## src/rtl/ulx3s_pll_phase_ctrl.sv

```systemverilog
// ECP5 EHXPLLL supervisor: lock filter, downstream reset hold and dynamic phase-step sequencer.
// Define PLL_PHASE_POS_EN to implement the per-channel net phase position counters.
module ulx3s_pll_phase_ctrl #(
   parameter int CHANNELS    = 4,
   parameter int STEP_PULSE  = 4,
   parameter int SETTLE      = 8,
   parameter int LOCK_FILTER = 1024
) (
   input  logic                  clock,
   input  logic                  reset,
   input  logic                  pll_locked,
   input  logic                  req_valid,
   output logic                  req_ready,
   input  logic [1:0]            req_channel,
   input  logic                  req_dir,
   input  logic [7:0]            req_steps,
   output logic                  req_err,
   output logic                  busy,
   output logic [1:0]            phasesel,
   output logic                  phasedir,
   output logic                  phasestep,
   output logic                  phaseloadreg,
   output logic                  lock_ok,
   output logic                  rst_hold,
   output logic [8*CHANNELS-1:0] phase_pos
);

   // state    | meaning
   // LOCKWAIT | filtering synchronised lock, downstream held in reset
   // IDLE     | locked, accepting requests
   // SETUP    | phasesel/phasedir set up ahead of the first step
   // PULSE    | phasestep low for STEP_PULSE cycles
   // SETTLE   | phasestep high for SETTLE cycles, step counted at the end
   typedef enum logic [2:0] {
      S_LOCKWAIT, S_IDLE, S_SETUP, S_PULSE, S_SETTLE
   } state_t;

   localparam int LCW  = ($clog2(LOCK_FILTER + 1) > 24) ? $clog2(LOCK_FILTER + 1) : 24;
   localparam int TMAX = (STEP_PULSE > SETTLE) ? STEP_PULSE : SETTLE;
   localparam int TW   = $clog2(TMAX + 1);

   state_t          state_q, state_d;
   logic            sync1_q, sync2_q;
   logic [LCW-1:0]  lock_cnt_q, lock_cnt_d;
   logic [TW-1:0]   tmr_q, tmr_d;
   logic [7:0]      remain_q, remain_d;
   logic [1:0]      phasesel_q, phasesel_d;
   logic            phasedir_q, phasedir_d;
   logic            phasestep_q, phasestep_d;
   logic            req_err_q, req_err_d;
   logic            req_ready_q, req_ready_d;
   logic            busy_q, busy_d;
   logic            lock_ok_q, lock_ok_d;
   logic            step_done, lock_lost;

   assign step_done = (state_q == S_SETTLE) && (tmr_q == '0);
   assign lock_lost = (state_q != S_LOCKWAIT) && !sync2_q;

   always_comb begin
      state_d     = state_q;
      lock_cnt_d  = lock_cnt_q;
      tmr_d       = tmr_q;
      remain_d    = remain_q;
      phasesel_d  = phasesel_q;
      phasedir_d  = phasedir_q;
      phasestep_d = phasestep_q;
      req_err_d   = 1'b0;
      case (state_q)
         S_LOCKWAIT: begin
            if (!sync2_q) begin
               lock_cnt_d = '0;
            end else if (lock_cnt_q == LCW'(LOCK_FILTER - 1)) begin
               lock_cnt_d = '0;
               state_d    = S_IDLE;
            end else begin
               lock_cnt_d = lock_cnt_q + 1'b1;
            end
         end
         S_IDLE: begin
            if (req_valid && req_ready_q) begin
               if (int'(req_channel) >= CHANNELS) begin
                  req_err_d = 1'b1;
               end else if (req_steps != 8'd0) begin
                  state_d    = S_SETUP;
                  phasesel_d = req_channel;
                  phasedir_d = req_dir;
                  remain_d   = req_steps;
               end
            end
         end
         S_SETUP: begin
            state_d     = S_PULSE;
            phasestep_d = 1'b0;
            tmr_d       = TW'(STEP_PULSE - 1);
         end
         S_PULSE: begin
            if (tmr_q == '0) begin
               state_d     = S_SETTLE;
               phasestep_d = 1'b1;
               tmr_d       = TW'(SETTLE - 1);
            end else begin
               tmr_d = tmr_q - 1'b1;
            end
         end
         S_SETTLE: begin
            if (step_done) begin
               remain_d = remain_q - 8'd1;
               if (remain_q == 8'd1) begin
                  state_d = S_IDLE;
               end else begin
                  state_d     = S_PULSE;
                  phasestep_d = 1'b0;
                  tmr_d       = TW'(STEP_PULSE - 1);
               end
            end else begin
               tmr_d = tmr_q - 1'b1;
            end
         end
         default: state_d = S_LOCKWAIT;
      endcase
      // Lock loss overrides everything: abandon the sequence, step in flight is not counted.
      if (lock_lost) begin
         state_d     = S_LOCKWAIT;
         lock_cnt_d  = '0;
         remain_d    = 8'd0;
         phasestep_d = 1'b1;
         req_err_d   = 1'b0;
      end
      req_ready_d = (state_d == S_IDLE);
      busy_d      = (state_d == S_SETUP) || (state_d == S_PULSE) || (state_d == S_SETTLE);
      lock_ok_d   = (state_d != S_LOCKWAIT);
   end

   always_ff @(posedge clock or posedge reset) begin
      if (reset) begin
         sync1_q     <= 1'b0;
         sync2_q     <= 1'b0;
         state_q     <= S_LOCKWAIT;
         lock_cnt_q  <= '0;
         tmr_q       <= '0;
         remain_q    <= 8'd0;
         phasesel_q  <= 2'd0;
         phasedir_q  <= 1'b0;
         phasestep_q <= 1'b1;
         req_err_q   <= 1'b0;
         req_ready_q <= 1'b0;
         busy_q      <= 1'b0;
         lock_ok_q   <= 1'b0;
      end else begin
         sync1_q     <= pll_locked;
         sync2_q     <= sync1_q;
         state_q     <= state_d;
         lock_cnt_q  <= lock_cnt_d;
         tmr_q       <= tmr_d;
         remain_q    <= remain_d;
         phasesel_q  <= phasesel_d;
         phasedir_q  <= phasedir_d;
         phasestep_q <= phasestep_d;
         req_err_q   <= req_err_d;
         req_ready_q <= req_ready_d;
         busy_q      <= busy_d;
         lock_ok_q   <= lock_ok_d;
      end
   end

`ifdef PLL_PHASE_POS_EN
   logic [8*CHANNELS-1:0] pos_q, pos_d;

   // phasesel_q holds the latched channel for the whole sequence.
   always_comb begin
      pos_d = pos_q;
      if (lock_lost) begin
         pos_d = '0;
      end else if (step_done) begin
         for (int n = 0; n < CHANNELS; n++) begin
            if (phasesel_q == 2'(n)) begin
               pos_d[8*n +: 8] = pos_q[8*n +: 8] + (phasedir_q ? 8'h01 : 8'hFF);
            end
         end
      end
   end

   always_ff @(posedge clock or posedge reset) begin
      if (reset) pos_q <= '0;
      else       pos_q <= pos_d;
   end

   assign phase_pos = pos_q;
`else
   assign phase_pos = '0;
`endif

   assign req_ready    = req_ready_q;
   assign req_err      = req_err_q;
   assign busy         = busy_q;
   assign phasesel     = phasesel_q;
   assign phasedir     = phasedir_q;
   assign phasestep    = phasestep_q;
   assign phaseloadreg = 1'b1;
   assign lock_ok      = lock_ok_q;
   assign rst_hold     = !lock_ok_q;

endmodule
```

## config.mk

```make
export PLATFORM = ihp-sg13g2
export DESIGN_NAME = ulx3s_pll_phase_ctrl
export DESIGN_NICKNAME = d
export VERILOG_FILES = /design/src/rtl/ulx3s_pll_phase_ctrl.sv
export SDC_FILE = /design/constraint.sdc
export NUM_CORES = 1
export LEC_CHECK = 0
export BUFFER_PORTS_ARGS = -buffer_cell sg13g2_buf_2
export CORE_AREA = 18 18 118 111
export CTS_CLUSTER_DIAMETER = 100
export CTS_CLUSTER_SIZE = 5
export DETAILED_ROUTE_END_ITERATION = 8
export DIE_AREA = 0 0 136 129
export GPL_TIMING_DRIVEN = 0
export PLACE_DENSITY = 0.8
export SYNTH_ARGS = -nofsm -noshare
export SYNTH_HDL_FRONTEND = slang
export SYNTH_SLANG_ARGS = --single-unit
```

## constraint.sdc

```tcl
create_clock -name clock -period 1.9 [get_ports clock]
set_input_delay 0.095 -clock clock [delete_from_list [all_inputs] [get_ports clock]]
set_output_delay 0.095 -clock clock [all_outputs]
set_load 0.1 [all_outputs]
```

==> results of run 1 <==
[worst min path at each step]
| stage | end | slack (ps) |
|---|---|---|
| after floorplan | sync1_q$_DFF_PP0_ | 130 |
| after global placement | sync2_q$_DFF_PP0_ | 180 |
| after detailed placement | sync2_q$_DFF_PP0_ | 190 |
| after CTS | phasedir$_DFFE_PP0P_ | 50 |
| after global routing | phasedir$_DFFE_PP0P_ | 40 |
| final | phasedir$_DFFE_PP0P_ | 70 |
[repair_timing]
item,4_1_cts,5_1_grt
setup buffers,0,0
gates resized for setup,0,0
hold buffers,1,0
endpoints found under the hold margin,1,0
[synth_stat cells, types with 6 or more instances]
master / number
nor4_1: 9
nor2_1: 39
buf_1: 37
xor2_1: 20
nand2_1: 11
a21oi_1: 15
nand3_1: 17
inv_1: 11
o21ai_1: 23
nor3_1: 6
nand4_1: 9
dfrbpq_1: 48
a22oi_1: 10
[cell usage in the layout, fill, tap and decap left out, drive strengths merged, types with 4 or more instances in the layout]
cell,instances
nor2,40
mux2,4
tielo,33
a21oi,15
a22oi,10
nand2b,4
a21o,4
xor2,20
inv,11
nor3,7
nand2,11
o21ai,23
nor2b,4
nor4,10
nand4,9
buf,89
dfrbpq,48
nand3,17
[per-stage QoR]
step / area [µm²] / setup slack (ps)
after floorplan: 5040 / 642
after global placement: 5240 / 388
after detailed placement: 5350 / 329
after CTS: 5500 / 308
after global routing: 5500 / 141
final: 5500 / 297
[report_power, final]
part | switching (mW) | internal [mW] | total, mW
Sequential | 0.00362 | 1.36 | 1.36
Clock | 0.206 | 0.174 | 0.380
Combinational | 0.165 | 0.0283 | 0.193
[routing by layer]
layer	part of all wire [%]	routed length [µm]	up-vias
Metal1	-	-	1168
Metal4	2.5	216	0
Metal2	48	4100	983
Metal3	49	4170	55
Metal5	0	0	-
[critical path, stage by stage, from the launching register on]
cell and delay (ps):
dfrbpq_1 210, buf_8 90, buf_1 150, inv_1 100
nor3_1 260, a22oi_1 140, buf_4 130, buf_8 80
buf_1 140, o21ai_1 120, o21ai_1 60
[sequential cells by signal, indices dropped and copies added (netlist names)]
| name | count |
|---|---|
| lock_ok | 1 |
| lock_cnt_q | 24 |
| busy | 1 |
| phasedir | 1 |
| sync2_q | 1 |
| phasestep | 1 |
| sync1_q | 1 |
| remain_q | 8 |
| phasesel | 2 |
| req_ready | 1 |
| state_q | 3 |
| tmr_q | 4 |
[cell families (layout without fill, tap and decap cells)]
kind of cell | after synthesis | count (layout) | synth area share [%]
and+or+nand+nor | 117 | 117 | 22.2
xor gates and xnor gates | 23 | 23 | 6.94
other | 2 | 34 | 0.302
buffers and inverters | 54 | 101 | 9.39
DFF | 48 | 48 | 48.9
muxes | 4 | 4 | 1.51
AOI/OAI and AO/OA | 53 | 53 | 10.8
[cell type report]
| cell class | count | area, µm² | share of cell area, % |
|---|---|---|---|
| Buffer | 43 | 392 | 7.13 |
| Clock buffer | 9 | 131 | 2.38 |
| Inverter | 11 | 59.9 | 1.09 |
| Multi-Input combinational cell | 197 | 1990 | 36.2 |
| Sequential cell | 48 | 2350 | 42.8 |
| Tie cell | 34 | 247 | 4.49 |
| Timing Repair Buffer | 38 | 325 | 5.91 |
==> results.md, run 1 <==
- Status: finished, final reports clean
- R2R Path End: remain_q[1]$_DFFE_PP0P_
- Vias: ~2,200
- Reg2Reg Setup Slack: just under 300 ps
- Port bufs: 22
- CTS Buffer Depth: 2
- Critical Path AT: about 1700 ps
- Critical path required time: 2010 ps
- Yosys top cell area share: approximately 50%
- Crit path capture type: flop
- Worst vdd ir: about 0.0084 V
- Top Ports: 57
- Origin of the worst setup path: state_q[0]$_DFF_PP0_
- Synth Area per Inst: 16.0 µm²
- Worst setup path endpoint: remain_q[1]$_DFFE_PP0P_
- Main area contributors after synthesis: dfrbpq_1 49%, xor2_1 6.0%, nor2_1 5.9%, buf_1 5.6%, o21ai_1 4.3%
- DIE HEIGHT: 129 µm
- Routability cong.: 0.527
- Worst hold margin: 68.3 ps
- Final TNS setup: 0 ps
- Final worst-path cycle share: 84.4%
- Vias in the first global route: 2,388
- FILL cells: around 480
- Clk slew on worst S/H paths: about 40 ps
- Grt Metal2 use: roughly 16%
- CP Max Fanout: 8
- GRT busiest layer: Metal2
- Metal3 Usage GRT: between 10% and 20%
- HP Class: input port to flop
- Worst-Margin Slew: 395 ps
- CTS tree: done
- All-layer global routing usage: about 7.1%
- Root Buffer: buf_4
- Yosys top cell by area: dfrbpq_1
- Max-cap violations: 0
- Core area: ~9000 µm²
- Largest net degree at the start of global routing: 9
- Ys Warns: 1
- Non-filler cells, final: 380
- Synthesis-to-finish area growth: 14.3%
- DRC Markers: 0
- Die width: 136 µm
- Max Clock Freq: between 600 and 700 MHz
- Leak pwr: around 240 nW
- ANT cells: 0
- GRT overflow: 0
- Setup Skew: roughly 6.3 ps
- H-tree Lvls: 3
- Antenna Nets Post-Route: 0
- Post-DP HPWL: approximately 6700 µm
- Crit path kind: flop to flop
- Routed WL per cell: ~22 µm
- Netlist cell types: 33
- Site Rows: 24
- Initial Util: between 50% and 60%
- Overall power: 1.94 mW
- Post-layout util: 61.0%
- GR Util Metal4: less than 1%
- # Taps: 0
- First-pass GRT wire length: 13,900 µm
- Post-Syn Instances: 301
- Hold_sp: req_dir
- Max-fanout violation count: 0
- Slew margin rel.: a little over four fifths
- Post-layout minimum cycle time: between 1500 and 2000 ps
- Initial antenna violation count: 0
- DR iter-0 viols: roughly 170
- Worst R2R Path Depth: 10
- Dpl cells: 370
- Final wirelength: ~8500 µm
- Worst R2R Start: state_q[0]$_DFF_PP0_
- Flops & latches, synth: 48
- Num CTS Buffers: 9
- Slew Limit Fails: 0
- NumNets Final: a little under 400
- Setup violators final: 0
- Clock Latency Late Sink: roughly 230 ps
- Vias per Instance: 5.81
- Mapped cell area: approximately 4800 µm²
- Sequential area share after synthesis: 48.9%
- Pwr per Cell Area: about 350 nW/µm²
- Die area: between 15,000 and 20,000 µm²
- Unrepaired setup endpoints after global routing: no
- Hold Vio Cnt, Final: 0
- Worst Hold Depth: 2
- Ratio of cells with drive above 1 in the final layout: a little over a tenth
- Post-synth top flop: dfrbpq_1
- Clk sink count: 48
- Startpoint type of the worst setup path: flop
- First-pass detailed-route iteration total: 4
No activity file was read; power rests on OpenSTA's default activity.
==> inputs of run 2 (changes only) <==
clock period = 1.63 ns   (was 1.9 ns; I/O delays follow)
==> results.md, run 2 (synthesis gave the netlist of run 1 again) <==
- Post-layout minimum cycle time: 1520 ps (-83.2 ps)
- Worst R2R Start: state_q[0]$_DFF_PP0_
- Routed WL per cell: 22.4 µm (+0.40%)
- CTS tree: done
- Hold Vio Cnt, Final: 0 (unchanged)
- CP Max Fanout: 8 (unchanged)
- Setup violators final: 0 (unchanged)
- Post-DP HPWL: 6750 µm (unchanged)
- Top Ports: 57 (unchanged)
- Metal3 WL: 4140 µm (-0.60%)
- Worst R2R Path Depth: 10 (unchanged)
- Largest net degree at the start of global routing: 9 (unchanged)
- Clock Latency Late Sink: 230 ps (about the same)
- Worst vdd ir: 0.00987 V (+17%)
- Top delay family on crit path: buffers and inverters
- Worst Hold Depth: 2 (unchanged)
- Vias: 2,191 (-0.68%)
- DIE HEIGHT: 129 µm (unchanged)
- Placement Setup Slack: 59.3 ps (-270 ps)
- Antenna Nets Post-Route: 0 (unchanged)
- All-layer global routing usage: 7.09% (unchanged)
- Reg2Reg Setup Slack: 110 ps (-190 ps)
- Worst-Margin Slew: 394 ps (-0.298 ps)
- Vias in the first global route: 2,388 (unchanged)
- Slew Limit Fails: 0 (unchanged)
- Site Rows: 24 (unchanged)
- Register area: 2350 µm² (unchanged)
- GRT overflow: 0 (unchanged)
- ANT cells: 0 (unchanged)
- Max-fanout violation count: 0 (unchanged)
- H-tree Lvls: 3 (unchanged)
- Startpoint type of the worst setup path: flop
- Commonest non-fill, non-tap cell in the layout: buf_1
- Max-cap violations: 0 (unchanged)
- CTS Buffer Depth: 2 (unchanged)
- Synthesis-to-finish area growth: 14.5%
- Top Registers: lock_cnt_q (24), remain_q (8), tmr_q (4)
- Metal2 wire length: 4150 µm (+1.1%)
- Overall power: 2.26 mW (+17%)
- Root Buffer: buf_4
- Routability cong.: 0.527 (unchanged)
- Status: finished, final reports clean
- Pwr per Cell Area: 410 nW/µm² (+16%)
- Critical Path AT: 1630 ps (-80 ps)
- FILL cells: 480 (-0.41%)
- R2R Path End: remain_q[1]$_DFFE_PP0P_
- Final wirelength: 8520 µm (+0.40%)
- Crit path capture type: flop
- Setup Skew: 6.63 ps (+0.374 ps)
- # Taps: 0 (unchanged)
- DRC Markers: 0 (unchanged)
- Die area: 17,500 µm² (unchanged)
- DR iter-0 viols: 152 (-13%)
- NumNets Final: 397 (unchanged)
- Max stage delay on crit path: 220 ps (-40 ps)
- Port bufs: 22 (unchanged)
- Buffer and inverter count on the worst path: 6 (unchanged)
- HP Class: input port to flop
- Commonest cells after routing, fill and taps aside: 51 x buf_1, 48 x dfrbpq_1, 39 x nor2_1
- First-pass detailed-route iteration total: 4 (unchanged)
- Worst hold endpoint: phasedir$_DFFE_PP0P_
- Multi-input gate area: 2000 µm² (+0.36%)
- Hold_sp: req_dir
- Leak pwr: 243 nW (about the same)
- Vias per Instance: 5.77 (-0.68%)
- Ratio of cells with drive above 1 in the final layout: 11.1% (+0.53 points)
- Slowest stage cell, crit path: dfrbpq_1
- Crit path kind: flop to flop
- Setup bufs post-CTS: 0 (unchanged)
- Clk sink count: 48 (unchanged)
- Max FFs per register: 24 (unchanged)
- Critical path required time: 1740 ps (-270 ps)
- Core area: 9010 µm² (unchanged)
- Num CTS Buffers: 9 (unchanged)
- WL Metal4: 209 µm (-3.2%)
- Final WS setup: 110 ps (-187 ps)
- CP Cell Sequence: buf_8 > buf_1 > inv_1 > nor3_2 > a22oi_1 > buf_4 > buf_8 > buf_1 > o21ai_1 > o21ai_1
- Initial antenna violation count: 0 (unchanged)
- Worst hold margin: 55.7 ps (-12.6 ps)
- Largest reg by FF count: lock_cnt_q
- Clk slew on worst S/H paths: 40 ps (about the same)
- Initial Util: 53.4% (unchanged)
- Final worst-path cycle share: 93.3% (+8.9 points)
- Slew margin rel.: 84.3% (about the same)
- Die width: 136 µm (unchanged)
- Max Clock Freq: 658 MHz (+5.5%)
- First-pass GRT wire length: 13,900 µm (unchanged)
run 2: cell types whose count changed in the layout (fill, tap and decap cells not counted):
cell and change:
nor3_2 +1, buf_2 +1, buf_1 -1, nor3_1 -1
run 2: worst register-to-register path, delay by kind of cell (launching register included):
family,cells,stage delay (ps)
buffers and inverters,6,700
DFF,1,220
and+or+nand+nor,1,180
AOI/OAI and AO/OA,3,300
run 2: per-stage QoR:
stage	std cells	setup TNS (ps)	utilization (%)	area [µm²]
2_1_floorplan	333	0	-	5040
3_3_place_gp	355	0	58.2	5240
3_5_place_dp	370	0	59.4	5350
4_1_cts	380	0	61.0	5500
5_1_grt	380	-30.1	61.1	5510
6_report	380	0	61.1	5510
run 2: area by class of cell:
type	count	area share, %
multi-input combinational	197	36.3
tie	34	4.48
clock buffer	9	2.37
sequential	48	42.7
inverter	11	1.09
buffer	43	7.12
timing repair buffer	38	5.93
run 2: repair_timing:
| item | 4_1_cts | 5_1_grt |
|---|---|---|
| setup endpoints to repair | 0 | 9 |
| gates resized for setup | 0 | 2 |
| hold buffers | 1 | 0 |
| endpoints found under the hold margin | 1 | 0 |
run 2: where the power goes:
group	total, mW	internal (mW)	switching, mW
Sequential	1.59	1.58	0.00425
Combinational	0.226	0.0329	0.193
Clock	0.443	0.203	0.240
run 2: routing by layer:
metal,global-route usage [%],up-vias,share of wire [%]
Metal3,12.4,46,49
Metal1,-,1166,-
Metal5,0,-,0.23
Metal4,0.0545,2,2.5
Metal2,16.3,977,49
run 2: worst max-delay path by stage:
stage,cells past startpoint,slack [ps],to,from
2_1_floorplan,7,370,remain_q[1]$_DFFE_PP0P_,req_ready$_DFF_PP0_
3_3_place_gp,2,130,lock_cnt_q[16]$_DFFE_PP0P_,reset
3_5_place_dp,10,60,remain_q[1]$_DFFE_PP0P_,state_q[0]$_DFF_PP0_
4_1_cts,10,40,remain_q[1]$_DFFE_PP0P_,state_q[0]$_DFF_PP0_
5_1_grt,10,-20,remain_q[1]$_DFFE_PP0P_,state_q[0]$_DFF_PP0_
6_report,10,110,remain_q[1]$_DFFE_PP0P_,state_q[0]$_DFF_PP0_
==> inputs of run 3 (changes only) <==
CORE_AREA = 18 18 122 115   (was 18 18 118 111)
DIE_AREA = 0 0 140 133   (was 0 0 136 129)
PLACE_DENSITY = 0.74   (was 0.8)
==> results.md, run 3 (synthesis gave the netlist of run 1 again) <==
- First-pass detailed-route iteration total: 4 (unchanged)
- Core area: 9800 µm² (+8.7%)
- Startpoint type of the worst setup path: flop
- Max FFs per register: 24 (unchanged)
- Worst hold margin: 50.5 ps (-5.18 ps)
- Status: finished, final reports clean
- Worst vdd ir: 0.00552 V (-44%)
- CTS Buffer Depth: 2 (unchanged)
- Antenna Nets Post-Route: 0 (unchanged)
- Vias in the first global route: 2,323 (-2.7%)
- Die width: 140 µm (+2.9%)
- Pwr per Cell Area: 409 nW/µm² (-0.15%)
- Commonest non-fill, non-tap cell in the layout: buf_1
- NumNets Final: 398 (+0.25%)
- Routability cong.: 0.522 (-1.0%)
- Dpl cells: 371 (+0.27%)
- CTS tree: done
- Worst-Margin Slew: 386 ps (-7.98 ps)
- Buffer and inverter count on the worst path: 5 (-1)
- Max stage delay on crit path: 190 ps (-30 ps)
- Max Clock Freq: 668 MHz (+1.6%)
- Post-layout util: 56.3% (-4.8 points)
- WL Metal4: 137 µm (-34%)
- Clock Latency Late Sink: 230 ps (about the same)
- DRC Markers: 0 (unchanged)
- Slew Limit Fails: 0 (unchanged)
- H-tree Lvls: 3 (unchanged)
- Top Registers: lock_cnt_q (24), remain_q (8), tmr_q (4)
- DR iter-0 viols: 126 (-17%)
- Ratio of cells with drive above 1 in the final layout: 11.0% (-0.029 points)
- Num CTS Buffers: 9 (unchanged)
- Top delay family on crit path: buffers and inverters
- Clk slew on worst S/H paths: 40 ps (about the same)
- Design area: 5510 µm² (+0.13%)
- Critical path required time: 1740 ps (about the same)
- Root Buffer: buf_4
- Leak pwr: 291 nW (+20%)
- Crit path kind: flop to flop
- Post-layout minimum cycle time: 1500 ps (-23.2 ps)
- Max-fanout violation count: 0 (unchanged)
- CP Cell Sequence: buf_8 > buf_1 > or3_1 > buf_4 > nor3_2 > buf_8 > buf_2 > nand4_1 > xor2_1 > nor2_1
- Setup Skew: 5.61 ps (-1.02 ps)
- Vias per Instance: 5.74 (-0.44%)
- Slew margin rel.: 84.6% (+0.32 points)
- Critical Path AT: 1600 ps (-30 ps)
- ANT cells: 0 (unchanged)
- DIE HEIGHT: 133 µm (+3.1%)
- Area after DPL: 5360 µm² (+0.14%)
- Final TNS setup: 0 ps (unchanged)
- Port bufs: 22 (unchanged)
- First-pass GRT wire length: 13,400 µm (-4.0%)
- Setup violators final: 0 (unchanged)
- Setup bufs post-CTS: 0 (unchanged)
- Non-filler cells, final: 381 (+0.26%)
- Post-DP HPWL: 6530 µm (-3.2%)
- Synthesis-to-finish area growth: 14.6%
- Crit path top cell by count: buf_8
- Crit path capture type: flop
- Clk sink count: 48 (unchanged)
- Final worst-path cycle share: 91.8% (-1.4 points)
- Routed WL per cell: 21.8 µm (-2.7%)
- HP Class: input port to flop
- Site Rows: 25 (+4.2%)
- # Taps: 0 (unchanged)
- GRT overflow: 0 (unchanged)
- Metal2 wire length: 3890 µm (-6.1%)
- All-layer global routing usage: 6.34% (-0.74 points)
- Largest reg by FF count: lock_cnt_q
- Metal3 WL: 4280 µm (+3.3%)
- Unrepaired setup endpoints after global routing: no
- Hold Vio Cnt, Final: 0 (unchanged)
- Initial antenna violation count: 0 (unchanged)
- Final wirelength: 8310 µm (-2.5%)
- Largest net degree at the start of global routing: 9 (unchanged)
- Vias: 2,187 (-0.18%)
- Top Ports: 57 (unchanged)
- Slowest stage cell, crit path: dfrbpq_1
- CP Max Fanout: 8 (unchanged)
- Initial Util: 49.1% (-4.3 points)
- Reg2Reg Setup Slack: 130 ps (+20 ps)
- Die area: 18,600 µm² (+6.1%)
- Max-cap violations: 0 (unchanged)
- Commonest cells after routing, fill and taps aside: 52 x buf_1, 48 x dfrbpq_1, 39 x nor2_1
-- run 3: repair_timing --
item                       CTS  global route
hold endpoints to repair     1             0
hold buffers                 1             0
setup endpoints to repair    0             8
gates resized for setup      0             2
-- run 3: power by group --
group	switching (mW)	internal [mW]	total, mW
clock network	0.240	0.203	0.443
registers	0.00407	1.58	1.59
logic	0.192	0.0333	0.225
-- run 3: layout make-up --
class,instances,area (µm²)
buffer,43,392
clock buffer,9,131
fill,550,4280
inverter,11,59.9
multi-input combinational,197,2000
sequential,48,2350
tie,34,247
timing repair buffer,39,334
-- run 3: worst paths after layout --
kind                                           start                         end  cells after the start
worst max register to register  state_q[2]$_DFF_PP0_  lock_cnt_q[18]$_DFFE_PP0P_                     10
worst min-delay path                         req_dir        phasedir$_DFFE_PP0P_                      2
worst min register to register     sync1_q$_DFF_PP0_           sync2_q$_DFF_PP0_                      0
max in group asynchronous                      reset   lock_cnt_q[5]$_DFFE_PP0P_                      4
worst max-delay path            state_q[2]$_DFF_PP0_  lock_cnt_q[18]$_DFFE_PP0P_                     10
min in group asynchronous                      reset        tmr_q[3]$_DFFE_PP0P_                      3
-- run 3: routing by layer --
metal / up-vias / share of wire, % / global-route usage [%]
Metal4: 0 / 1.6 / 0
Metal5: - / 0 / 0
Metal1: 1169 / - / -
Metal3: 36 / 51 / 11.4
Metal2: 982 / 47 / 14.3
-- run 3: per-stage QoR --
stage / power (mW) / setup WS (ps)
floorplan: 1.80 / 372
global placement: 1.82 / 132
detailed placement: 1.83 / 66.0
CTS: 2.27 / 53.8
global route: 2.33 / 5.26
finish: 2.26 / 133
